This run uses the ASAP7 PDK with modified .lib files. The gates' delay, capacitance and power values were changed, so the results differ from those of the original ASAP7. The other PDK files (.lef, .gds, wire RC) are unchanged.

[config.mk]
export PLATFORM = asap7
export DESIGN_NAME = i2c_target_responder
export DESIGN_NICKNAME = d
export VERILOG_FILES = /design/src/rtl/parameter_pkg.sv /design/src/rtl/i2c_bus_sync.sv /design/src/rtl/i2c_target_responder.sv
export SDC_FILE = /design/constraint.sdc
export NUM_CORES = 1
export LEC_CHECK = 0
export BUFFER_PORTS_ARGS = -buffer_cell BUFx4_ASAP7_75t_R
export CAP_MARGIN = 15
export CORE_MARGIN = 1
export CORE_UTILIZATION = 55
export CORNER = WC
export DETAILED_ROUTE_END_ITERATION = 12
export GPL_TIMING_DRIVEN = 0
export PLACE_DENSITY = 0.82
export SYNTH_ARGS = -nofsm -noshare
export SYNTH_HDL_FRONTEND = slang
export SYNTH_HIERARCHICAL = 1
export SYNTH_MINIMUM_KEEP_SIZE = 0
export SYNTH_SLANG_ARGS = --single-unit
export WC_NLDM_LIB_FILES = /design/modified/asap7sc7p5t_AO_RVT_SS_nldm_211120.lib /design/modified/asap7sc7p5t_INVBUF_RVT_SS_nldm_220122.lib /design/modified/asap7sc7p5t_OA_RVT_SS_nldm_211120.lib /design/modified/asap7sc7p5t_SIMPLE_RVT_SS_nldm_211120.lib /design/modified/asap7sc7p5t_SEQ_RVT_SS_nldm_220123.lib
[constraint.sdc]
# times in ps, capacitances in fF
create_clock -name clk_i -period 665 [get_ports clk_i]
set_clock_uncertainty 15 [all_clocks]
set_input_delay 33.25 -clock clk_i [delete_from_list [all_inputs] [get_ports clk_i]]
set_output_delay 33.25 -clock clk_i [all_outputs]
set_load 1 [all_outputs]
[src/rtl/parameter_pkg.sv]
// Shared types and widths for the I2C target responder and its bus synchronizer.
package parameter_pkg;

  localparam int I2C_ADDR_WIDTH = 7;
  localparam int I2C_DATA_WIDTH = 8;

  typedef enum logic [2:0] {
    IDLE,
    ADDR,
    ADDR_ACK,
    WR_DATA,
    WR_ACK,
    RD_DATA,
    RD_ACK,
    IGNORE
  } i2c_tgt_state_t;

  typedef enum logic {
    WRITE = 1'b0,
    READ  = 1'b1
  } i2c_op_t;

  // Bit counter advance that holds at the limit instead of wrapping.
  function automatic logic [3:0] sat_inc(input logic [3:0] cnt, input logic [3:0] lim);
    return (cnt >= lim) ? cnt : cnt + 4'd1;
  endfunction

endpackage

[src/rtl/i2c_bus_sync.sv]
// Synchronizes SCL/SDA into clk_i and emits registered one-cycle pulses for
// SCL edges and START/STOP conditions. SYNC_STAGES must be at least 2.
module i2c_bus_sync #(
  parameter int SYNC_STAGES = 2
) (
  input  logic clk_i,
  input  logic rst_n_i,
  input  logic scl_i,
  input  logic sda_i,
  output logic scl_rise,
  output logic scl_fall,
  output logic start_det,
  output logic stop_det,
  output logic sda_sync
);

  logic [SYNC_STAGES-1:0] scl_ff;
  logic [SYNC_STAGES-1:0] sda_ff;
  logic scl_s;
  logic sda_s;
  logic scl_q;
  logic sda_q;

  assign scl_s    = scl_ff[SYNC_STAGES-1];
  assign sda_s    = sda_ff[SYNC_STAGES-1];
  assign sda_sync = sda_q;

  // Chains preset to 1 so a freshly reset block sees an idle bus.
  always_ff @(posedge clk_i or negedge rst_n_i) begin
    if (!rst_n_i) begin
      scl_ff    <= '1;
      sda_ff    <= '1;
      scl_q     <= 1'b1;
      sda_q     <= 1'b1;
      scl_rise  <= 1'b0;
      scl_fall  <= 1'b0;
      start_det <= 1'b0;
      stop_det  <= 1'b0;
    end else begin
      scl_ff    <= {scl_ff[SYNC_STAGES-2:0], scl_i};
      sda_ff    <= {sda_ff[SYNC_STAGES-2:0], sda_i};
      scl_q     <= scl_s;
      sda_q     <= sda_s;
      scl_rise  <= scl_s & ~scl_q;
      scl_fall  <= ~scl_s & scl_q;
      start_det <= scl_s & scl_q & sda_q & ~sda_s;
      stop_det  <= scl_s & scl_q & ~sda_q & sda_s;
    end
  end

endmodule

[src/rtl/i2c_target_responder.sv]
// I2C target endpoint: decodes START/STOP, matches TARGET_ADDR, streams write
// bytes out and fetches read bytes in. FSM state is exposed on state_o.
module i2c_target_responder
  import parameter_pkg::*;
#(
  parameter logic [6:0] TARGET_ADDR = 7'h22,
  parameter int         SYNC_STAGES = 2,
  parameter int         DATA_WIDTH  = 8
) (
  input  logic                  clk_i,
  input  logic                  rst_n_i,
  input  logic                  scl_i,
  input  logic                  sda_i,
  output logic                  sda_drive_o,
  output logic [DATA_WIDTH-1:0] wr_data_o,
  output logic                  wr_valid_o,
  output logic                  rd_req_o,
  input  logic [DATA_WIDTH-1:0] rd_data_i,
  output logic                  start_o,
  output logic                  stop_o,
  output logic                  busy_o,
  output logic                  rw_o,
  output logic                  nack_o,
  output i2c_tgt_state_t        state_o
);

  localparam logic [3:0] LAST_BIT = 4'(DATA_WIDTH);

  logic scl_rise, scl_fall, start_det, stop_det, sda_sync;

  i2c_bus_sync #(.SYNC_STAGES(SYNC_STAGES)) u_bus_sync (
    .clk_i     (clk_i),
    .rst_n_i   (rst_n_i),
    .scl_i     (scl_i),
    .sda_i     (sda_i),
    .scl_rise  (scl_rise),
    .scl_fall  (scl_fall),
    .start_det (start_det),
    .stop_det  (stop_det),
    .sda_sync  (sda_sync)
  );

  i2c_tgt_state_t state, state_n;
  logic [3:0] bit_cnt, bit_cnt_n;
  logic [DATA_WIDTH-1:0] shreg, shreg_n, wr_data_q, wr_data_n, byte_in;
  logic drive, drive_n;
  i2c_op_t op_q, op_n;
  logic wr_valid_q, wr_valid_n, start_q, start_n, stop_q, stop_n;
  logic busy_q, busy_n, nack_q, nack_n, rd_req;

  assign byte_in = {shreg[DATA_WIDTH-2:0], sda_sync};

  always_ff @(posedge clk_i or negedge rst_n_i) begin
    if (!rst_n_i) begin
      state      <= IDLE;
      bit_cnt    <= '0;
      shreg      <= '0;
      drive      <= 1'b0;
      op_q       <= WRITE;
      wr_data_q  <= '0;
      wr_valid_q <= 1'b0;
      start_q    <= 1'b0;
      stop_q     <= 1'b0;
      busy_q     <= 1'b0;
      nack_q     <= 1'b0;
    end else begin
      state      <= state_n;
      bit_cnt    <= bit_cnt_n;
      shreg      <= shreg_n;
      drive      <= drive_n;
      op_q       <= op_n;
      wr_data_q  <= wr_data_n;
      wr_valid_q <= wr_valid_n;
      start_q    <= start_n;
      stop_q     <= stop_n;
      busy_q     <= busy_n;
      nack_q     <= nack_n;
    end
  end

  // Byte streams carry no back-pressure: wr_valid_o is a one-cycle pulse with
  // wr_data_o stable alongside it, and rd_data_i is captured at the end of the
  // cycle in which rd_req_o is high, so the source must already present it.
  always_comb begin
    state_n    = state;
    bit_cnt_n  = bit_cnt;
    shreg_n    = shreg;
    drive_n    = drive;
    op_n       = op_q;
    wr_data_n  = wr_data_q;
    wr_valid_n = 1'b0;
    start_n    = 1'b0;
    stop_n     = 1'b0;
    busy_n     = busy_q;
    nack_n     = 1'b0;
    rd_req     = 1'b0;
    if (start_det) begin
      state_n   = ADDR;
      bit_cnt_n = '0;
      drive_n   = 1'b0;
      start_n   = 1'b1;
      busy_n    = 1'b1;
    end else if (stop_det) begin
      if (state != IDLE) begin
        state_n   = IDLE;
        bit_cnt_n = '0;
        drive_n   = 1'b0;
        stop_n    = 1'b1;
        busy_n    = 1'b0;
      end
    end else begin
      case (state)
        ADDR: if (scl_rise) begin
          shreg_n   = byte_in;
          bit_cnt_n = sat_inc(bit_cnt, LAST_BIT);
          if (bit_cnt == LAST_BIT - 4'd1) begin
            if (byte_in[DATA_WIDTH-1:1] == TARGET_ADDR) begin
              op_n    = i2c_op_t'(byte_in[0]);
              state_n = ADDR_ACK;
            end else begin
              state_n = IGNORE;
            end
          end
        end
        // drive doubles as the phase flag: first fall asserts ACK, second ends it.
        ADDR_ACK: if (scl_fall) begin
          if (!drive) begin
            drive_n = 1'b1;
          end else if (op_q == READ) begin
            rd_req    = 1'b1;
            shreg_n   = rd_data_i;
            drive_n   = ~rd_data_i[DATA_WIDTH-1];
            bit_cnt_n = 4'd1;
            state_n   = RD_DATA;
          end else begin
            drive_n   = 1'b0;
            bit_cnt_n = '0;
            state_n   = WR_DATA;
          end
        end
        WR_DATA: if (scl_rise) begin
          shreg_n   = byte_in;
          bit_cnt_n = sat_inc(bit_cnt, LAST_BIT);
          if (bit_cnt == LAST_BIT - 4'd1) begin
            wr_data_n  = byte_in;
            wr_valid_n = 1'b1;
            state_n    = WR_ACK;
          end
        end
        WR_ACK: if (scl_fall) begin
          if (!drive) begin
            drive_n = 1'b1;
          end else begin
            drive_n   = 1'b0;
            bit_cnt_n = '0;
            state_n   = WR_DATA;
          end
        end
        RD_DATA: if (scl_fall) begin
          if (bit_cnt == LAST_BIT) begin
            drive_n = 1'b0;
            state_n = RD_ACK;
          end else begin
            drive_n   = ~shreg[DATA_WIDTH-2];
            shreg_n   = {shreg[DATA_WIDTH-2:0], 1'b0};
            bit_cnt_n = sat_inc(bit_cnt, LAST_BIT);
          end
        end
        RD_ACK: begin
          if (scl_rise && sda_sync) begin
            nack_n  = 1'b1;
            state_n = IGNORE;
          end else if (scl_fall) begin
            rd_req    = 1'b1;
            shreg_n   = rd_data_i;
            drive_n   = ~rd_data_i[DATA_WIDTH-1];
            bit_cnt_n = 4'd1;
            state_n   = RD_DATA;
          end
        end
        IDLE, IGNORE: ;
        default: state_n = IDLE;
      endcase
    end
  end

  assign sda_drive_o = drive;
  assign wr_data_o   = wr_data_q;
  assign wr_valid_o  = wr_valid_q;
  assign rd_req_o    = rd_req;
  assign start_o     = start_q;
  assign stop_o      = stop_q;
  assign busy_o      = busy_q;
  assign rw_o        = op_q;
  assign nack_o      = nack_q;
  assign state_o     = state;

endmodule

[asap7_excerpts/config.mk]
# From asap7/config.mk (excerpt)
# The design's config.mk overrides what is set with ?=.
export DONT_USE_CELLS          = *x1p*_ASAP7* *xp*_ASAP7*
export DONT_USE_CELLS          += SDF* ICG*
export PLACE_DENSITY ?= 0.60
export MIN_ROUTING_LAYER       ?= M2
export MIN_CLK_ROUTING_LAYER   ?= M4
export MAX_ROUTING_LAYER       ?= M7
[asap7_excerpts/tech.lef]
# From asap7/lef/asap7_tech_1x_201209.lef (excerpt)
LAYER M1
  TYPE ROUTING ;
  DIRECTION VERTICAL ;
  PITCH 0.036 ;
  WIDTH 0.018 ;
END M1
LAYER M2
  TYPE ROUTING ;
  DIRECTION HORIZONTAL ;
  WIDTH 0.018 ;
  PITCH 0.045 0.036 ;
END M2
LAYER M3
  TYPE ROUTING ;
  DIRECTION VERTICAL ;
  PITCH 0.036 ;
  WIDTH 0.018 ;
END M3
LAYER M4
  TYPE ROUTING ;
  DIRECTION HORIZONTAL ;
  PITCH 0.048 ;
  WIDTH 0.024 ;
END M4
LAYER M5
  TYPE ROUTING ;
  DIRECTION VERTICAL ;
  PITCH 0.048 ;
  WIDTH 0.024 ;
END M5
LAYER M6
  TYPE ROUTING ;
  DIRECTION HORIZONTAL ;
  PITCH 0.064 ;
  WIDTH 0.032 ;
END M6
LAYER M7
  TYPE ROUTING ;
  DIRECTION VERTICAL ;
  PITCH 0.064 ;
  WIDTH 0.032 ;
  TYPE ROUTING ;
  DIRECTION VERTICAL ;
END M7
# From asap7/lef/asap7sc7p5t_28_R_1x_220121a.lef (excerpt)
SITE asap7sc7p5t
  CLASS CORE ;
  SIZE 0.054 BY 0.270 ;
END asap7sc7p5t
[asap7_excerpts/setRC.tcl]
# From asap7/setRC.tcl (excerpt)
# Resistance in kohm and capacitance in fF, per um of wire. Final timing uses extracted values instead.
set_layer_rc -layer M2 -resistance 4.62311E-02 -capacitance 1.84542E-01
set_layer_rc -layer M3 -resistance 3.63251E-02 -capacitance 1.53955E-01
set_layer_rc -layer M4 -resistance 2.03083E-02 -capacitance 1.89434E-01
set_layer_rc -layer M5 -resistance 1.93005E-02 -capacitance 1.71593E-01
set_layer_rc -layer M6 -resistance 1.18619E-02 -capacitance 1.76146E-01
set_layer_rc -layer M7 -resistance 1.25311E-02 -capacitance 1.47030E-01
set_wire_rc -signal -resistance 3.23151E-02 -capacitance 1.73323E-01
set_wire_rc -clock -resistance 5.13971E-02 -capacitance 1.44549E-01
[asap7_excerpts/modified/cells.lib]
/* modified .lib (not the original values) */
/* Excerpt of the modified library that the flow read. Cells: for some kinds of gate, the type with
   the most instances after synthesis (run 1). Some cells of the worst setup path after synthesis
   (run 1) are included. Delay tables are given for some arcs of that path, cut to the rows and
   columns near its slews and loads. Where several tables fit an arc's edges, the slowest sets its
   delay; tables that set no delay on this path are left out. Further tables are examples, with
   their first few index points only. Units and nominal conditions, the same in each file, are given
   once. Other cells, attributes and tables are omitted. */
/* /design/modified/asap7sc7p5t_AO_RVT_SS_nldm_211120.lib (modified) */
library (asap7sc7p5t_AO_RVT_SS_nldm_211120) {
  delay_model : table_lookup;
  capacitive_load_unit (1,ff);
  leakage_power_unit : "1pW";
  time_unit : "1ps";
  voltage_unit : "1V";
  input_threshold_pct_fall : 50;
  input_threshold_pct_rise : 50;
  nom_voltage : 0.63;
  output_threshold_pct_fall : 50;
  output_threshold_pct_rise : 50;
  slew_lower_threshold_pct_fall : 10;
  slew_lower_threshold_pct_rise : 10;
  slew_upper_threshold_pct_fall : 90;
  slew_upper_threshold_pct_rise : 90;
  lu_table_template (delay_template_7x7_x1) {
    variable_1 : input_net_transition;
    variable_2 : total_output_net_capacitance;
  }
  cell (AO21x1_ASAP7_75t_R) {
    area : 0.08748;
    leakage_power () {
      value : 606.317;
    }
    pin (Y) {
      direction : output;
      function : "(A1 * A2) + (B)";
      max_capacitance : 46.08;
    }
    pin (A1) {
      direction : input;
      capacitance : 0.355009;
      rise_capacitance : 0.355009;
      fall_capacitance : 0.349871;
    }
    pin (A2) {
      direction : input;
      capacitance : 0.364494;
      rise_capacitance : 0.36433;
      fall_capacitance : 0.364494;
    }
    pin (B) {
      direction : input;
      capacitance : 0.365107;
      rise_capacitance : 0.362485;
      fall_capacitance : 0.365107;
    }
  }
  cell (AO31x2_ASAP7_75t_R) {
    area : 0.23328;
    pin (Y) {
      direction : output;
      function : "(A1 * A2 * A3) + (B)";
      max_capacitance : 92.16;
      timing () {
        related_pin : "B";
        timing_sense : positive_unate;
        timing_type : combinational;
        when : "(A1 * A2 * !A3)";
        cell_fall (delay_template_7x7_x1) {
          index_1 ("20, 40");
          index_2 ("1.44, 2.88, 5.76");
          values ( \
            "25.8545, 29.4429, 35.5659", \
            "30.6782, 34.2062, 40.3314" \
          );
        }
      }
    }
    pin (A1) {
      direction : input;
      capacitance : 0.707147;
      rise_capacitance : 0.701199;
      fall_capacitance : 0.707147;
    }
    pin (A2) {
      direction : input;
      capacitance : 0.657026;
      rise_capacitance : 0.657026;
      fall_capacitance : 0.655408;
    }
    pin (A3) {
      direction : input;
      capacitance : 0.650589;
      rise_capacitance : 0.650589;
      fall_capacitance : 0.647397;
    }
    pin (B) {
      direction : input;
      capacitance : 0.592862;
      rise_capacitance : 0.592862;
      fall_capacitance : 0.592572;
    }
  }
}
/* /design/modified/asap7sc7p5t_INVBUF_RVT_SS_nldm_220122.lib (modified) */
library (asap7sc7p5t_INVBUF_RVT_SS_nldm_211120) {
  lu_table_template (delay_template_7x7_x1) {
    variable_1 : input_net_transition;
    variable_2 : total_output_net_capacitance;
  }
  cell (BUFx2_ASAP7_75t_R) {
    area : 0.0729;
    leakage_power () {
      value : 697.783;
    }
    pin (Y) {
      direction : output;
      function : "A";
      max_capacitance : 92.16;
    }
    pin (A) {
      direction : input;
      capacitance : 0.46598;
      rise_capacitance : 0.46598;
      fall_capacitance : 0.465865;
    }
  }
  cell (BUFx6f_ASAP7_75t_R) {
    area : 0.1458;
    pin (Y) {
      direction : output;
      function : "A";
      max_capacitance : 184.32;
      timing () {
        related_pin : "A";
        timing_sense : positive_unate;
        timing_type : combinational;
        cell_rise (delay_template_7x7_x1) {
          index_1 ("10, 20, 40");
          index_2 ("2.88, 5.76, 11.52, 23.04");
          values ( \
            "18.397, 21.5559, 27.0207, 37.4601", \
            "21.394, 24.4741, 29.9383, 40.3548", \
            "26.797, 29.8575, 35.4004, 45.8095" \
          );
        }
      }
    }
    pin (A) {
      direction : input;
      capacitance : 1.0297;
      rise_capacitance : 1.0297;
      fall_capacitance : 1.02858;
    }
  }
  cell (INVx1_ASAP7_75t_R) {
    area : 0.04374;
    leakage_power () {
      value : 381.865;
    }
    pin (Y) {
      direction : output;
      function : "!A";
      max_capacitance : 46.08;
      timing () {
        related_pin : "A";
        timing_sense : negative_unate;
        timing_type : combinational;
        cell_rise (delay_template_7x7_x1) {
          index_1 ("20, 40");
          index_2 ("1.44, 2.88, 5.76");
          values ( \
            "21.6311, 31.6608, 51.5197", \
            "28.9723, 39.8583, 59.7745" \
          );
        }
      }
    }
    pin (A) {
      direction : input;
      capacitance : 0.44565;
      rise_capacitance : 0.44565;
      fall_capacitance : 0.445146;
    }
  }
}
/* /design/modified/asap7sc7p5t_OA_RVT_SS_nldm_211120.lib (modified) */
library (asap7sc7p5t_OA_RVT_SS_nldm_211120) {
  lu_table_template (delay_template_7x7_x1) {
    variable_1 : input_net_transition;
    variable_2 : total_output_net_capacitance;
  }
  power_lut_template (power_template_7x7_x1) {
    variable_1 : input_transition_time;
    variable_2 : total_output_net_capacitance;
  }
  cell (OA21x2_ASAP7_75t_R) {
    area : 0.10206;
    leakage_power () {
      value : 1297.75;
    }
    pin (Y) {
      direction : output;
      function : "(A1 * B) + (A2 * B)";
      max_capacitance : 92.16;
      internal_power () {
        related_pin : "B";
        when : "(!A1 * A2)";
        rise_power (power_template_7x7_x1) {
          index_1 ("5, 10");
          index_2 ("1.44, 2.88, 5.76");
          values ( \
            "0.195469, 0.204055, 0.212056", \
            "0.192734, 0.201018, 0.209156" \
          );
        }
      }
    }
    pin (A1) {
      direction : input;
      capacitance : 0.348843;
      rise_capacitance : 0.345665;
      fall_capacitance : 0.348843;
    }
    pin (A2) {
      direction : input;
      capacitance : 0.369188;
      rise_capacitance : 0.369188;
      fall_capacitance : 0.368659;
    }
    pin (B) {
      direction : input;
      capacitance : 0.361493;
      rise_capacitance : 0.361493;
      fall_capacitance : 0.357372;
    }
  }
  cell (OAI21x1_ASAP7_75t_R) {
    area : 0.11664;
    pin (Y) {
      direction : output;
      function : "(!A1 * !A2) + (!B)";
      max_capacitance : 46.08;
      timing () {
        related_pin : "B";
        timing_sense : negative_unate;
        timing_type : combinational;
        when : "(!A1 * A2)";
        cell_rise (delay_template_7x7_x1) {
          index_1 ("20, 40");
          index_2 ("0.72, 1.44");
          values ( \
            "12.7332, 15.6155", \
            "16.8083, 20.8339" \
          );
        }
      }
    }
    pin (A1) {
      direction : input;
      capacitance : 0.699203;
      rise_capacitance : 0.699203;
      fall_capacitance : 0.692566;
    }
    pin (A2) {
      direction : input;
      capacitance : 0.59457;
      rise_capacitance : 0.59457;
      fall_capacitance : 0.593299;
    }
    pin (B) {
      direction : input;
      capacitance : 0.793941;
      rise_capacitance : 0.793315;
      fall_capacitance : 0.793941;
    }
  }
}
/* /design/modified/asap7sc7p5t_SIMPLE_RVT_SS_nldm_211120.lib (modified) */
library (asap7sc7p5t_SIMPLE_RVT_SS_nldm_211120) {
  lu_table_template (delay_template_7x7_x1) {
    variable_1 : input_net_transition;
    variable_2 : total_output_net_capacitance;
  }
  power_lut_template (power_template_7x7_x1) {
    variable_1 : input_transition_time;
    variable_2 : total_output_net_capacitance;
  }
  cell (AND2x2_ASAP7_75t_R) {
    area : 0.08748;
    leakage_power () {
      value : 1174.4;
    }
    pin (Y) {
      direction : output;
      function : "(A * B)";
      max_capacitance : 92.16;
      timing () {
        related_pin : "A";
        timing_sense : positive_unate;
        timing_type : combinational;
        cell_rise (delay_template_7x7_x1) {
          index_1 ("5, 10, 20");
          index_2 ("1.44, 2.88");
          values ( \
            "31.1648, 37.4136", \
            "32.7352, 38.981", \
            "35.6203, 41.8466" \
          );
        }
      }
    }
    pin (A) {
      direction : input;
      capacitance : 0.340097;
      rise_capacitance : 0.340097;
      fall_capacitance : 0.332237;
    }
    pin (B) {
      direction : input;
      capacitance : 0.372695;
      rise_capacitance : 0.372315;
      fall_capacitance : 0.372695;
    }
  }
  cell (NAND2x1_ASAP7_75t_R) {
    area : 0.08748;
    leakage_power () {
      value : 407.96;
    }
    pin (Y) {
      direction : output;
      function : "(!A) + (!B)";
      max_capacitance : 46.08;
      timing () {
        related_pin : "A";
        timing_sense : negative_unate;
        timing_type : combinational;
        cell_rise (delay_template_7x7_x1) {
          index_1 ("5, 10, 20");
          index_2 ("0.72, 1.44, 2.88");
          values ( \
            "17.6626, 23.2631, 34.2282", \
            "19.6026, 25.2513, 36.2619", \
            "23.777, 29.3913, 40.4023" \
          );
        }
      }
      internal_power () {
        related_pin : "B";
        rise_power (power_template_7x7_x1) {
          index_1 ("5, 10, 20");
          index_2 ("0.72, 1.44");
          values ( \
            "0.167221, 0.172451", \
            "0.160353, 0.166902", \
            "0.15502, 0.158553" \
          );
        }
      }
    }
    pin (A) {
      direction : input;
      capacitance : 0.628931;
      rise_capacitance : 0.628931;
      fall_capacitance : 0.606846;
    }
    pin (B) {
      direction : input;
      capacitance : 0.628622;
      rise_capacitance : 0.628559;
      fall_capacitance : 0.628622;
    }
  }
  cell (NOR2x1_ASAP7_75t_R) {
    area : 0.08748;
    leakage_power () {
      value : 919.72;
    }
    pin (Y) {
      direction : output;
      function : "(!A * !B)";
      max_capacitance : 46.08;
    }
    pin (A) {
      direction : input;
      capacitance : 0.893195;
      rise_capacitance : 0.867437;
      fall_capacitance : 0.893195;
    }
    pin (B) {
      direction : input;
      capacitance : 0.907871;
      rise_capacitance : 0.907871;
      fall_capacitance : 0.906234;
    }
  }
  cell (NOR3x1_ASAP7_75t_R) {
    area : 0.16038;
    pin (Y) {
      direction : output;
      function : "(!A * !B * !C)";
      max_capacitance : 46.08;
      timing () {
        related_pin : "A";
        timing_sense : negative_unate;
        timing_type : combinational;
        cell_fall (delay_template_7x7_x1) {
          index_1 ("10, 20");
          index_2 ("0.72, 1.44");
          values ( \
            "19.2472, 24.6417", \
            "24.3435, 29.636" \
          );
        }
      }
    }
    pin (A) {
      direction : input;
      capacitance : 1.17482;
      rise_capacitance : 1.17482;
      fall_capacitance : 1.17035;
    }
    pin (B) {
      direction : input;
      capacitance : 1.13881;
      rise_capacitance : 1.10467;
      fall_capacitance : 1.13881;
    }
    pin (C) {
      direction : input;
      capacitance : 1.09595;
      rise_capacitance : 1.05512;
      fall_capacitance : 1.09595;
    }
  }
  cell (OR3x1_ASAP7_75t_R) {
    area : 0.08748;
    leakage_power () {
      value : 709.027;
    }
    pin (Y) {
      direction : output;
      function : "(A) + (B) + (C)";
      max_capacitance : 46.08;
    }
    pin (A) {
      direction : input;
      capacitance : 0.466802;
      rise_capacitance : 0.466802;
      fall_capacitance : 0.466173;
    }
    pin (B) {
      direction : input;
      capacitance : 0.434268;
      rise_capacitance : 0.428663;
      fall_capacitance : 0.434268;
    }
    pin (C) {
      direction : input;
      capacitance : 0.43471;
      rise_capacitance : 0.427116;
      fall_capacitance : 0.43471;
    }
  }
  cell (OR5x1_ASAP7_75t_R) {
    area : 0.11664;
    pin (Y) {
      direction : output;
      function : "(A) + (B) + (C) + (D) + (E)";
      max_capacitance : 46.08;
      timing () {
        related_pin : "D";
        timing_sense : positive_unate;
        timing_type : combinational;
        cell_fall (delay_template_7x7_x1) {
          index_1 ("10, 20, 40");
          index_2 ("0.72, 1.44");
          values ( \
            "92.5782, 101.862", \
            "95.134, 104.416", \
            "99.4462, 108.72" \
          );
        }
      }
    }
    pin (A) {
      direction : input;
      capacitance : 0.410599;
      rise_capacitance : 0.410599;
      fall_capacitance : 0.40883;
    }
    pin (B) {
      direction : input;
      capacitance : 0.369528;
      rise_capacitance : 0.364228;
      fall_capacitance : 0.369528;
    }
    pin (C) {
      direction : input;
      capacitance : 0.368215;
      rise_capacitance : 0.361315;
      fall_capacitance : 0.368215;
    }
    pin (D) {
      direction : input;
      capacitance : 0.369303;
      rise_capacitance : 0.361175;
      fall_capacitance : 0.369303;
    }
    pin (E) {
      direction : input;
      capacitance : 0.400919;
      rise_capacitance : 0.391951;
      fall_capacitance : 0.400919;
    }
  }
  cell (TIEHIx1_ASAP7_75t_R) {
    area : 0.04374;
    leakage_power () {
      value : 0.733538;
    }
    pin (H) {
      direction : output;
      function : "1";
    }
  }
  cell (XNOR2x1_ASAP7_75t_R) {
    area : 0.17496;
    leakage_power () {
      value : 1528.87;
    }
    pin (Y) {
      direction : output;
      function : "(A * B) + (!A * !B)";
      max_capacitance : 46.08;
      timing () {
        related_pin : "A";
        timing_sense : positive_unate;
        timing_type : combinational;
        when : "B";
        cell_rise (delay_template_7x7_x1) {
          index_1 ("5, 10, 20");
          index_2 ("0.72, 1.44, 2.88");
          values ( \
            "29.887, 33.4882, 39.3907", \
            "31.4063, 34.9238, 41.0425", \
            "35.0416, 38.4295, 44.4047" \
          );
        }
      }
    }
    pin (A) {
      direction : input;
      capacitance : 1.03089;
      rise_capacitance : 1.02205;
      fall_capacitance : 1.03089;
    }
    pin (B) {
      direction : input;
      capacitance : 1.03742;
      rise_capacitance : 1.03316;
      fall_capacitance : 1.03742;
    }
  }
}
/* /design/modified/asap7sc7p5t_SEQ_RVT_SS_nldm_220123.lib (modified) */
library (asap7sc7p5t_SEQ_RVT_SS_nldm_220123) {
  lu_table_template (delay_template_7x7) {
    variable_1 : input_net_transition;
    variable_2 : total_output_net_capacitance;
  }
  power_lut_template (passive_power_template_7x1) {
    variable_1 : input_transition_time;
  }
  cell (DFFASRHQNx1_ASAP7_75t_R) {
    area : 0.37908;
    leakage_power () {
      value : 2282.5;
    }
    pin (QN) {
      direction : output;
      function : "IQN";
      max_capacitance : 46.08;
      timing () {
        related_pin : "CLK";
        timing_sense : non_unate;
        timing_type : rising_edge;
        cell_fall (delay_template_7x7) {
          index_1 ("5, 10");
          index_2 ("0.72, 1.44");
          values ( \
            "94.004, 104.947", \
            "96.1476, 107.115" \
          );
        }
      }
    }
    pin (CLK) {
      direction : input;
      capacitance : 0.299448;
      rise_capacitance : 0.299448;
      fall_capacitance : 0.299043;
      internal_power () {
        when : "(!D * !RESETN * !SETN * !QN)";
        rise_power (passive_power_template_7x1) {
          index_1 ("5, 10");
          values ( \
            "0.203777, 0.202268" \
          );
        }
      }
    }
    pin (D) {
      direction : input;
      capacitance : 0.36419;
      rise_capacitance : 0.36419;
      fall_capacitance : 0.359968;
    }
    pin (RESETN) {
      direction : input;
      capacitance : 0.485777;
      rise_capacitance : 0.485777;
      fall_capacitance : 0.483736;
    }
    pin (SETN) {
      direction : input;
      capacitance : 0.708223;
      rise_capacitance : 0.708223;
      fall_capacitance : 0.707871;
    }
    ff (IQN,IQNN) {
      clear : "!SETN";
      clocked_on : "CLK";
      next_state : "!D";
      preset : "!RESETN";
    }
  }
}
Results with the modified .lib:
Yosys cells after proc, flatten, opt, wreduce, memory -nomap -nowiden:

Cells that the tools add are included.

* register bits: 39
* input bits: 12
* word-level logic and storage cells: 163

* add/sub/neg operators: 1
* order comparisons: 1
* eq/ne operators: 33
* mux-type cells: 78
* bitwise logic cells: 15
* reduce and logical (&&, ||, !) cells: 16

Operators with widths (count)
* 7-bit 2-to-1 mux: 8
* 4-bit 2-to-1 mux: 13
* 3-bit 2-to-1 mux: 17
* 1-bit 2-to-1 mux: 35
* 4-bit by 1-bit inequality test with 1-bit output (second input constant): 7
* 4-bit by 2-bit inequality test with 1-bit output (second input constant): 7
* 7-bit case mux with 4 select lines: 1
* 11-bit AND reduction: 2
* 4-bit case mux with 5 select lines: 1
* 3-bit case mux with 6 select lines: 1
* 13-bit AND reduction: 1
* 3-bit == test (second input constant): 3
* 2-bit by 1-bit inequality test with 1-bit output (second input constant): 4
* 2-bit inequality test (second input constant): 4
* 1-bit inverter: 8
* 8-bit nonzero test: 1
* 1-bit bitwise AND: 7
* 7-bit by 6-bit == test with 1-bit output (second input constant): 1
* 7-bit AND reduction: 1
* 7-bit nonzero test: 1
* 3-bit by 2-bit == test with 1-bit output (second input constant): 2
* 6-bit AND reduction: 1
* 6-bit nonzero test: 1
* 5-bit by 2-bit inequality test with 1-bit output (second input constant): 1
* other kinds (15): 16

Logic depth before layout (Yosys ltp):

Gate-level depths: netlist (run 1).

* word-level depth: 7
* depth in mapped cells: 11
* mapped depth without buffers: 7

By module:

Netlist (run 1), hierarchy kept.

Modules (own cells, without submodules)
* i2c_target_responder: instances 1, cells each 240, area an instance 30.603 sq um, seq. area each 10.993 sq um
* i2c_bus_sync: instances 1, cells each 27, area an instance 4.943 sq um, seq. area each 3.791 sq um

Worst setup path after synthesis (run 1):

Ideal clock, no wire load.

* kind: register to register
* start: register u_bus_sync.start_det
* end: register bit_cnt[2]
* setup time: 45.8 ps
* arrival time: 444.0 ps
* data required time: 604.2 ps
* slack: 160.2 ps
* cell stages (with the launch flop): 9
* path buffers: 1
* path through: DFFASRHQNx1 -> INVx1 -> OR2x2 -> BUFx6f -> NOR3x1 -> AO31x2 -> OR3x1 -> OR5x1 -> OAI21x1

* longest elaborated chain between the ends: 2

Ends and longest elaborated chain
* start: declaration: line i2c_bus_sync.sv:12 `output logic start_det,`
* start signal: assignment: line i2c_bus_sync.sv:46 `start_det <= scl_s & scl_q & sda_q & ~sda_s;`
* 4-bit by 1-bit inequality test with 1-bit output (no source line) (tied with other cells)
* 11-bit AND reduction (no source line)
* end signal: assignment: line i2c_target_responder.sv:68 `bit_cnt <= bit_cnt_n;`
* end: declaration: line i2c_target_responder.sv:44 `logic [3:0] bit_cnt, bit_cnt_n;`

Several ways; a longest one is shown, not always the timed one.
A chain may end at the register's enable or synchronous reset.

Worst setup path after layout (run 1):

Ends and elaborated chain as after synthesis.

The excerpt's cells in the synthesized netlist (run 1):

Instances and area
* DFFASRHQNx1: count 39, total area 14.784 sq um
* INVx1: count 31, total area 1.356 sq um
* BUFx2: count 25, total area 1.822 sq um
* NAND2x1: count 24, total area 2.100 sq um
* OA21x2: count 23, total area 2.347 sq um
* AO21x1: count 19, total area 1.662 sq um
* NOR2x1: count 16, total area 1.400 sq um
* AND2x2: count 8, total area 0.700 sq um
* OAI21x1: count 6, total area 0.700 sq um
* OR3x1: count 6, total area 0.525 sq um
* NOR3x1: count 4, total area 0.642 sq um
* BUFx6f: count 4, total area 0.583 sq um
* OR5x1: count 3, total area 0.350 sq um
* TIEHIx1: count 2, total area 0.087 sq um
* AO31x2: count 1, total area 0.233 sq um
* XNOR2x1: count 1, total area 0.175 sq um
* other types (18): count 55, total area 6.080 sq um
* total: count 267, total area 35.546 sq um

Cell delays on the worst setup path before layout (run 1):

Ideal clock, no wire load.

* kind: register to register
* clock arrival at the launching flip-flop: 0.0 ps

Arc by arc
* DFFASRHQNx1: timing arc CLK to QN, edges rise to fall, input transition 0.0 ps, fanout 1, output load 0.45 fF, arc delay 87.7 ps
* INVx1: timing arc A to Y, edges fall to rise, input transition 36.6 ps, fanout 6, output load 3.17 fF, arc delay 40.5 ps
* OR2x2: timing arc A to Y, edges rise to rise, input transition 56.5 ps, fanout 2, output load 1.50 fF, arc delay 57.8 ps
* BUFx6f: timing arc A to Y, edges rise to rise, input transition 24.9 ps, fanout 10, output load 6.20 fF, arc delay 26.2 ps
* NOR3x1: timing arc A to Y, edges rise to fall, input transition 17.3 ps, fanout 1, output load 0.59 fF, arc delay 22.0 ps
* AO31x2: timing arc B to Y, edges fall to fall, input transition 39.3 ps, fanout 2, output load 1.53 fF, arc delay 30.7 ps
* OR3x1: timing arc C to Y, edges fall to fall, input transition 11.6 ps, fanout 4, output load 1.46 fF, arc delay 65.9 ps
* OR5x1: timing arc D to Y, edges fall to fall, input transition 34.5 ps, fanout 1, output load 0.79 fF, arc delay 99.2 ps
* OAI21x1: timing arc B to Y, edges fall to rise, input transition 35.5 ps, fanout 1, output load 0.36 fF, arc delay 14.0 ps

* arrival time: 444.0 ps
* data required time: 604.2 ps
* slack: 160.2 ps

Results with the modified .lib:
==> summary.md, run 1 <==
| Metric | Value |
|---|---|
| Status | finished clean |
| Adder and majority gate portion of the synthesized area | 0% |
| Hold Buf Count CTS | 8 |
| 1st-iter DRT viols | 16 |
| Global-route wire length before repair | about 1100 um |
| Total CTS buffers | 5 |
| Global route overflow | 0 |
| Ratio of cells with drive above 1 in the final layout | 39.1% |
| YS warnings | 33 |
| Setup violators final | 0 |
| Xor/xnor cell area share of the yosys netlist | 0.492% |
| CP peak stage delay | 103 ps |
| Period utilisation layout | 80.9% |
| Area grow syn2layout | 21.4% |
| I/O pin cnt | 31 |
| Final HPWL DP | roughly 460 um |
| Largest net degree at the start of global routing | 40 |
| DRT Wirelength | 613 um |
| Static leakage | 0.232 uW |
| Final GP Congestion | 0.556 |
| Fraction of the mapped netlist area in simple logic gates | 21.6% |
| Core Region | 62.6 um^2 |
| Compound-Gate Fraction of Synth Area | approximately a fifth |
| Worst R2R Path Depth | 8 |
| P per Cell Area | 6130 mW/mm^2 |
| PostCTS Resize Cnt | 0 |
| N_diodes | 0 |
| Worst skew pair latency | 61 ps |
| Clk pin slew, worst setup/hold paths | roughly 38 ps |
| Die Height | 10.0 um |
| CTS tree | done |
| Peak supply drop | 1.70 mV |
| Detail Route Antenna Nets | 0 |
| Worst R2R Start | u_bus_sync/start_det |
| Die W | 10.0 um |
| Synth cell types | 34 |
| Clk buf depth | 2 |
| Register area share after synthesis | ~42% |
| Global route hottest layer | M2 |
| Reg-to-reg slack, setup | 127 ps |
| Post-synth top area share | between 40% and 50% |
| DRT Pass-1 Iters | 3 |
| Cells after DPL | 392 |
| Setup bufs post-CTS | 0 |
| Mean post-synth cell area | around 0.13 um^2 |
| H-tree levels | 2 |
| Crit path time final | 538 ps |
| RR Endpoint | bit_cnt[2] |
| Max-slew violations | 0 |
| Worst setup SP type | flip-flop |
| Clock sink count | 39 |
| Worst setup path class | flip-flop to flip-flop |
| Crit path required time | 673 ps |
| Largest family of logic cells by synthesized area | simple AND/OR/NAND/NOR gates |
| Maximum clock frequency | 1860 MHz |
| Global Route Usage Sum | 8.01% |
| Global routing usage on M2 | 17.1% |
| Root buf cell | BUFx2 |
| Total negative slack | 0 ps |
| Vias in the first global route | 2440 |
| Routed length per instance | 1.50 um |
| Initial Util | 56.8% |
| FF+latch count, synth | 39 |
| Post-Syn Area | 35.5 um^2 |
| Max Fanout on Critical Path | 10 |
| Worst-margin pin slew | 163 ps |
| FP Rows | 29 |
| CP Capture Point | bit_cnt[2] |
| Port buffer count | 30 |
| Crit path arrival time | around 550 ps |
| CP Capture Type | flip-flop |
| Die area | 101 um^2 |
| GRT M3 Usage | 16.9% |
| Crit-path cells | INVx1 -> OR2x2 -> BUFx6f -> NOR3x1 -> AO31x2 -> OR3x1 -> OR5x1 -> OAI21x1 |
| Mapped Cells | 267 |
| Worst Setup SP | u_bus_sync/start_det |
| Slowest CP cell | DFFASRHQNx1 |
| Synth area leaders | DFFASRHQNx1 (42%), OA21x2 (6.6%), NAND2x1 (5.9%) |
| Number of remaining DRC errors | 0 |
| Via/cell ratio | 6.20 |
| M4 usage | 2.29% |
| RSZ-0062 raised after global routing | no |
| Via count | 2530 |
| Top cell type by total area after synthesis | DFFASRHQNx1 |
| Worst slew margin | around half |
| Final Non-Filler Cells | 408 |
| Hold Path Class | primary input to asynchronous set/reset pin |
| Max-Cap Viols | 0 |
| Endpoints failing hold | 0 |
| Final net count | around 360 |
==> worst min-delay path by stage <==
stage                        from              endpoint  slack [ps]
final                     rst_n_i              shreg[2]           6
after global routing      rst_n_i          wr_data_o[1]           9
after CTS                 rst_n_i          wr_data_o[1]           9
after detailed placement    scl_i  u_bus_sync/scl_ff[0]          27
after global placement      sda_i  u_bus_sync/sda_ff[0]          27
after floorplan           rst_n_i  u_bus_sync/scl_ff[0]         -32
==> critical path, delay by kind of cell, from the launching register on <==
kind / cells / cell delay [ps]
DFF: 1 / 103
AOI/OAI and AO/OA: 2 / 46
and+or+nand+nor: 4 / 262
buffers and inverters: 2 / 75
==> cell families (layout without fill, tap and decap cells) <==
group	after synthesis	count (layout)
simple gates	80	80
buf+inv	78	124
other cells	2	39
compound gates	67	67
flops	39	39
xor+xnor	1	1
==> Yosys cell counts <==
library cell and count:
AND2x2 8, AND2x4 1, AND3x1 7, AND4x1 3, AND5x1 1, AO21x1 19, AO221x1 1, AO31x2 1
AO32x1 5, AOI21x1 5, BUFx12f 2, BUFx2 25, BUFx3 9, BUFx6f 4, DFFASRHQNx1 39, INVx1 31
INVx2 4, INVx3 2, INVx8 1, NAND2x1 24, NOR2x1 16, NOR2x2 2, NOR3x1 4, OA211x2 5
OA21x2 23, OA222x2 1, OA31x2 1, OAI21x1 6, OR2x2 2, OR3x1 6, OR4x1 3, OR5x1 3
TIEHIx1 2, XNOR2x1 1
==> layout make-up <==
| class | instances | area (um^2) |
|---|---|---|
| plain buffers | 40 | 3.72 |
| clock buffers | 7 | 0.569 |
| clock inverters | 1 | 0.0729 |
| fillers | 348 | 19.4 |
| inverters | 38 | 1.88 |
| multi-input cells | 148 | 15.1 |
| flip-flops and latches | 39 | 14.8 |
| well taps | 58 | 1.69 |
| tie cells | 39 | 1.71 |
| repair buffers | 38 | 3.65 |
==> registers in the layout (all words and copies together), names as in the netlist <==
signal and cells:
state_o 3, wr_data_o 8, u_bus_sync/scl_ff 2, busy_o 1, rw_o 1, shreg 7
bit_cnt 4, u_bus_sync/stop_det 1, u_bus_sync/scl_fall 1, u_bus_sync/sda_ff 2, sda_drive_o 1, u_bus_sync/scl_rise 1
u_bus_sync/scl_q 1, wr_valid_o 1, u_bus_sync/start_det 1, stop_o 1, start_o 1, nack_o 1
u_bus_sync/sda_sync 1
==> power breakdown <==
part           leakage, uW  total [uW]  switching, uW  internal (uW)
Clock              0.00354        24.1           14.1           9.99
Combinational        0.180         172           62.4            109
Sequential          0.0485        68.7           11.9           56.7
==> per-stage QoR <==
stage	hold WS (ps)	area (um^2)	setup slack (ps)	power (uW)	util, %
final	5.99	43.1	127	264	68.9
after CTS	9.38	43.1	126	264	68.9
after detailed placement	27.1	41.9	130	240	67.0
after global placement	27.1	41.9	133	238	67.0
after global routing	8.81	43.1	112	275	68.9
after floorplan	-31.9	37.2	160	217	-
==> layout by cell type, fill, tap and decap left out, drive strengths merged <==
master	Yosys	routed
INV	38	39
AOI21	5	5
OR2	2	2
TIEHI	2	39
NAND2	24	24
NOR2	18	18
AND3	7	7
DFFASRHQN	39	39
OA31	1	1
AND2	9	9
BUF	40	85
OA21	23	23
OA222	1	1
AO32	5	5
OA211	5	5
XNOR2	1	1
OAI21	6	6
AO21	19	19
AO31	1	1
AND5	1	1
OR5	3	3
OR4	3	3
AND4	3	3
NOR3	4	4
OR3	6	6
AO221	1	1
==> layer usage <==
layer | wire (um) | part of all wire [%] | up-vias
M4 | 61 | 10 | 21
M5 | 20 | 3.3 | 0
M1 | - | - | 973
M2 | 214 | 35 | 1388
M3 | 316 | 52 | 148
M7 | 0 | 0 | -
M6 | 0 | 0 | 0
(Power assumes the default switching activity.)
==> run 2, diff against run 1 <==
==> constraint.sdc (replaced) <==
# times in ps, capacitances in fF
create_clock -name clk_i -period 530 [get_ports clk_i]
set_clock_uncertainty 15 [all_clocks]
set_input_delay 26.5 -clock clk_i [delete_from_list [all_inputs] [get_ports clk_i]]
set_output_delay 26.5 -clock clk_i [all_outputs]
set_load 1 [all_outputs]
Results with the modified .lib:
==> run 2 against run 1 <==
  * The flow now finishes with violations (hold timing)
  * Combinational power up 26%
  * Core utilization up 0.44 points
  * Global-route usage unchanged
  * Hold slack worse by 6.1 ps
  * Wire length up 0.49%
  * Design area up 0.64%
  * Total power up 26%
  * Die area unchanged
  * Sequential share of layout area down 0.22 points
  * Worst setup slack worse by 110 ps
  * Highest routed layer unchanged
==> summary.md, run 2 (synthesized netlist as in run 1, its figures left out) <==
| Metric | Value |
|---|---|
| Pre-CTS setup slack | -4.76 ps |
| Crit path arrival time | approximately 520 ps |
| P per Cell Area | 7670 mW/mm^2 |
| Worst R2R Path Depth | 9 |
| Initial Util | roughly 57% |
| WP buf/inv | 3 |
| Max Fanout on Critical Path | 10 |
| Max-Cap Viols | 0 |
| Vias in the first global route | approximately 2400 |
| Endpoints failing hold | 4 |
| Worst slew margin | between 40% and 50% |
| Global routing usage on M2 | between 15 and 20% |
| Worst skew pair latency | 60 ps |
| Crit-path cells | INVx1 -> BUFx6f -> OR2x2 -> BUFx6f -> NOR3x1 -> AO31x2 -> OR3x1 -> OR5x1 -> OAI21x1 |
| GRT M3 Usage | 16.9% |
| Hold WS | -0.106 ps |
| M4 usage | around 2.3% |
| Die W | 10.0 um |
| Area grow syn2layout | 22.1% |
| DRT Pass-1 Iters | 4 |
| Root buf cell | BUFx2 |
| Peak supply drop | 2.13 mV |
| Clk buf depth | 2 |
| Status | finished, violations left |
| DRT Wirelength | 616 um |
| Final HPWL DP | 457 um |
| Global-route wire length before repair | 1050 um |
| Reg-to-reg slack, setup | 15 ps |
| Final net count | 364 |
| 1st-iter DRT viols | 23 |
| CTS tree | done |
| Worst R2R Start | u_bus_sync/stop_det |
| Routed length per instance | 1.50 um |
| Filler instances | about 350 |
| Largest net degree at the start of global routing | 40 |
| Final GP Congestion | 0.556 |
| Worst setup SP type | flip-flop |
| Static leakage | 0.235 uW |
| Total CTS buffers | 5 |
| Final WS setup | 15.4 ps |
| Crit path required time | 537 ps |
| Ratio of cells with drive above 1 in the final layout | 39.9% |
| Via count | between 2000 and 3000 |
| Via/cell ratio | 6.14 |
| Crit path max-delay family | simple AND/OR/NAND/NOR gates |
| Clk pin slew, worst setup/hold paths | 37 ps |
| Die Height | 10.0 um |
| Worst setup path class | flip-flop to flip-flop |
| M3 wire len | ~320 um |
| Setup violators final | 0 |
| Core Region | 62.6 um^2 |
| Slowest CP cell | DFFASRHQNx1 |
| Port buffer count | 30 |
| Number of remaining DRC errors | 0 |
| Clock sink count | 39 |
| WL M4 | 64 um |
| CP Capture Type | flip-flop |
| Worst-margin pin slew | about 160 ps |
| Period utilisation layout | a little over nine tenths |
| FP Rows | 29 |
| Cell Area, Placed | 41.9 um^2 |
| Global route hottest layer | M2 |
| Commonest cells after routing, fill and taps aside | DFFASRHQNx1 (39), TIEHIx1 (39), BUFx2 (38) |
| H-tree levels | 2 |
| Fin area | 43.4 um^2 |
| Maximum clock frequency | about 2000 MHz |
| Failing checks | hold timing |
| Global route overflow | 0 |
| Max-slew violations | 0 |
| Total negative slack | 0 ps |
| Most frequent CP cell | BUFx6f |
| RR Endpoint | bit_cnt[2] |
| RSZ-0062 raised after global routing | no |
| Die area | 101 um^2 |
| Detail Route Antenna Nets | 0 |
| Crit path time final | slightly above 500 ps |
| CP peak stage delay | 104 ps |
| Hold Path Class | primary input to asynchronous set/reset pin |
| Global Route Usage Sum | ~8% |
| Largest register FFs | 8 |
| N_diodes | 0 |
| I/O pin cnt | 31 |
| Routed length on M2 | 210 um |
## run 2: layout make-up
class                           instances  area, um^2  share of cell area (%)
Buffer                                 40        3.72                    8.56
Clock buffer                            7       0.569                    1.31
Clock inverter                          1      0.0729                   0.168
Inverter                               38        1.90                    4.37
Multi-Input combinational cell        148        15.1                    34.7
Sequential cell                        39        14.8                    34.0
Tap cell                               58        1.69                    3.90
Tie cell                               39        1.71                    3.93
Timing Repair Buffer                   41        3.91                    9.00
## run 2: how the worst max path moves through the flow
stage / slack [ps] / from / cells past startpoint / to
2_1_floorplan: 25 / u_bus_sync/start_det / 8 / bit_cnt[2]
3_3_place_gp: -2 / u_bus_sync/start_det / 8 / bit_cnt[2]
6_report: 15 / u_bus_sync/stop_det / 9 / bit_cnt[2]
5_1_grt: 0.9 / u_bus_sync/stop_det / 9 / bit_cnt[2]
3_5_place_dp: -5 / u_bus_sync/start_det / 8 / bit_cnt[2]
4_1_cts: 1 / state_o[2] / 9 / shreg[0]
## run 2: what timing repair did
item                                   CTS  global route
resized for setup                        1             0
cloned                                   0             0
hold buffers                             8             0
setup endpoints to repair                4             4
setup buffers                            0             3
endpoints found under the hold margin   41             0
pin swaps                                1             2
## run 2: layer usage
layer | share of wire, % | vias to the layer above
M3 | 52 | 157
M7 | 0 | -
M4 | 10 | 24
M5 | 3.2 | 0
M1 | - | 980
M2 | 34 | 1361
M6 | 0 | 0
## run 2: where the power goes
group	total (uW)	leakage [uW]	switching [uW]	internal, uW
Clock	30.0	0.00354	17.4	12.5
Sequential	86.1	0.0485	14.8	71.2
Combinational	217	0.183	78.6	138
## run 2: per-stage QoR
stage / total power, uW / std cells / util (%)
5_1_grt: 347 / 411 / 69.4
3_5_place_dp: 301 / 392 / 67.0
3_3_place_gp: 299 / 392 / 67.0
4_1_cts: 332 / 408 / 69.0
6_report: 333 / 411 / 69.4
2_1_floorplan: 272 / 304 / -
## run 2: tightest hold or removal path, delay by kind of cell
kind	cells	cell delay, ps
buffers and inverters	3	113
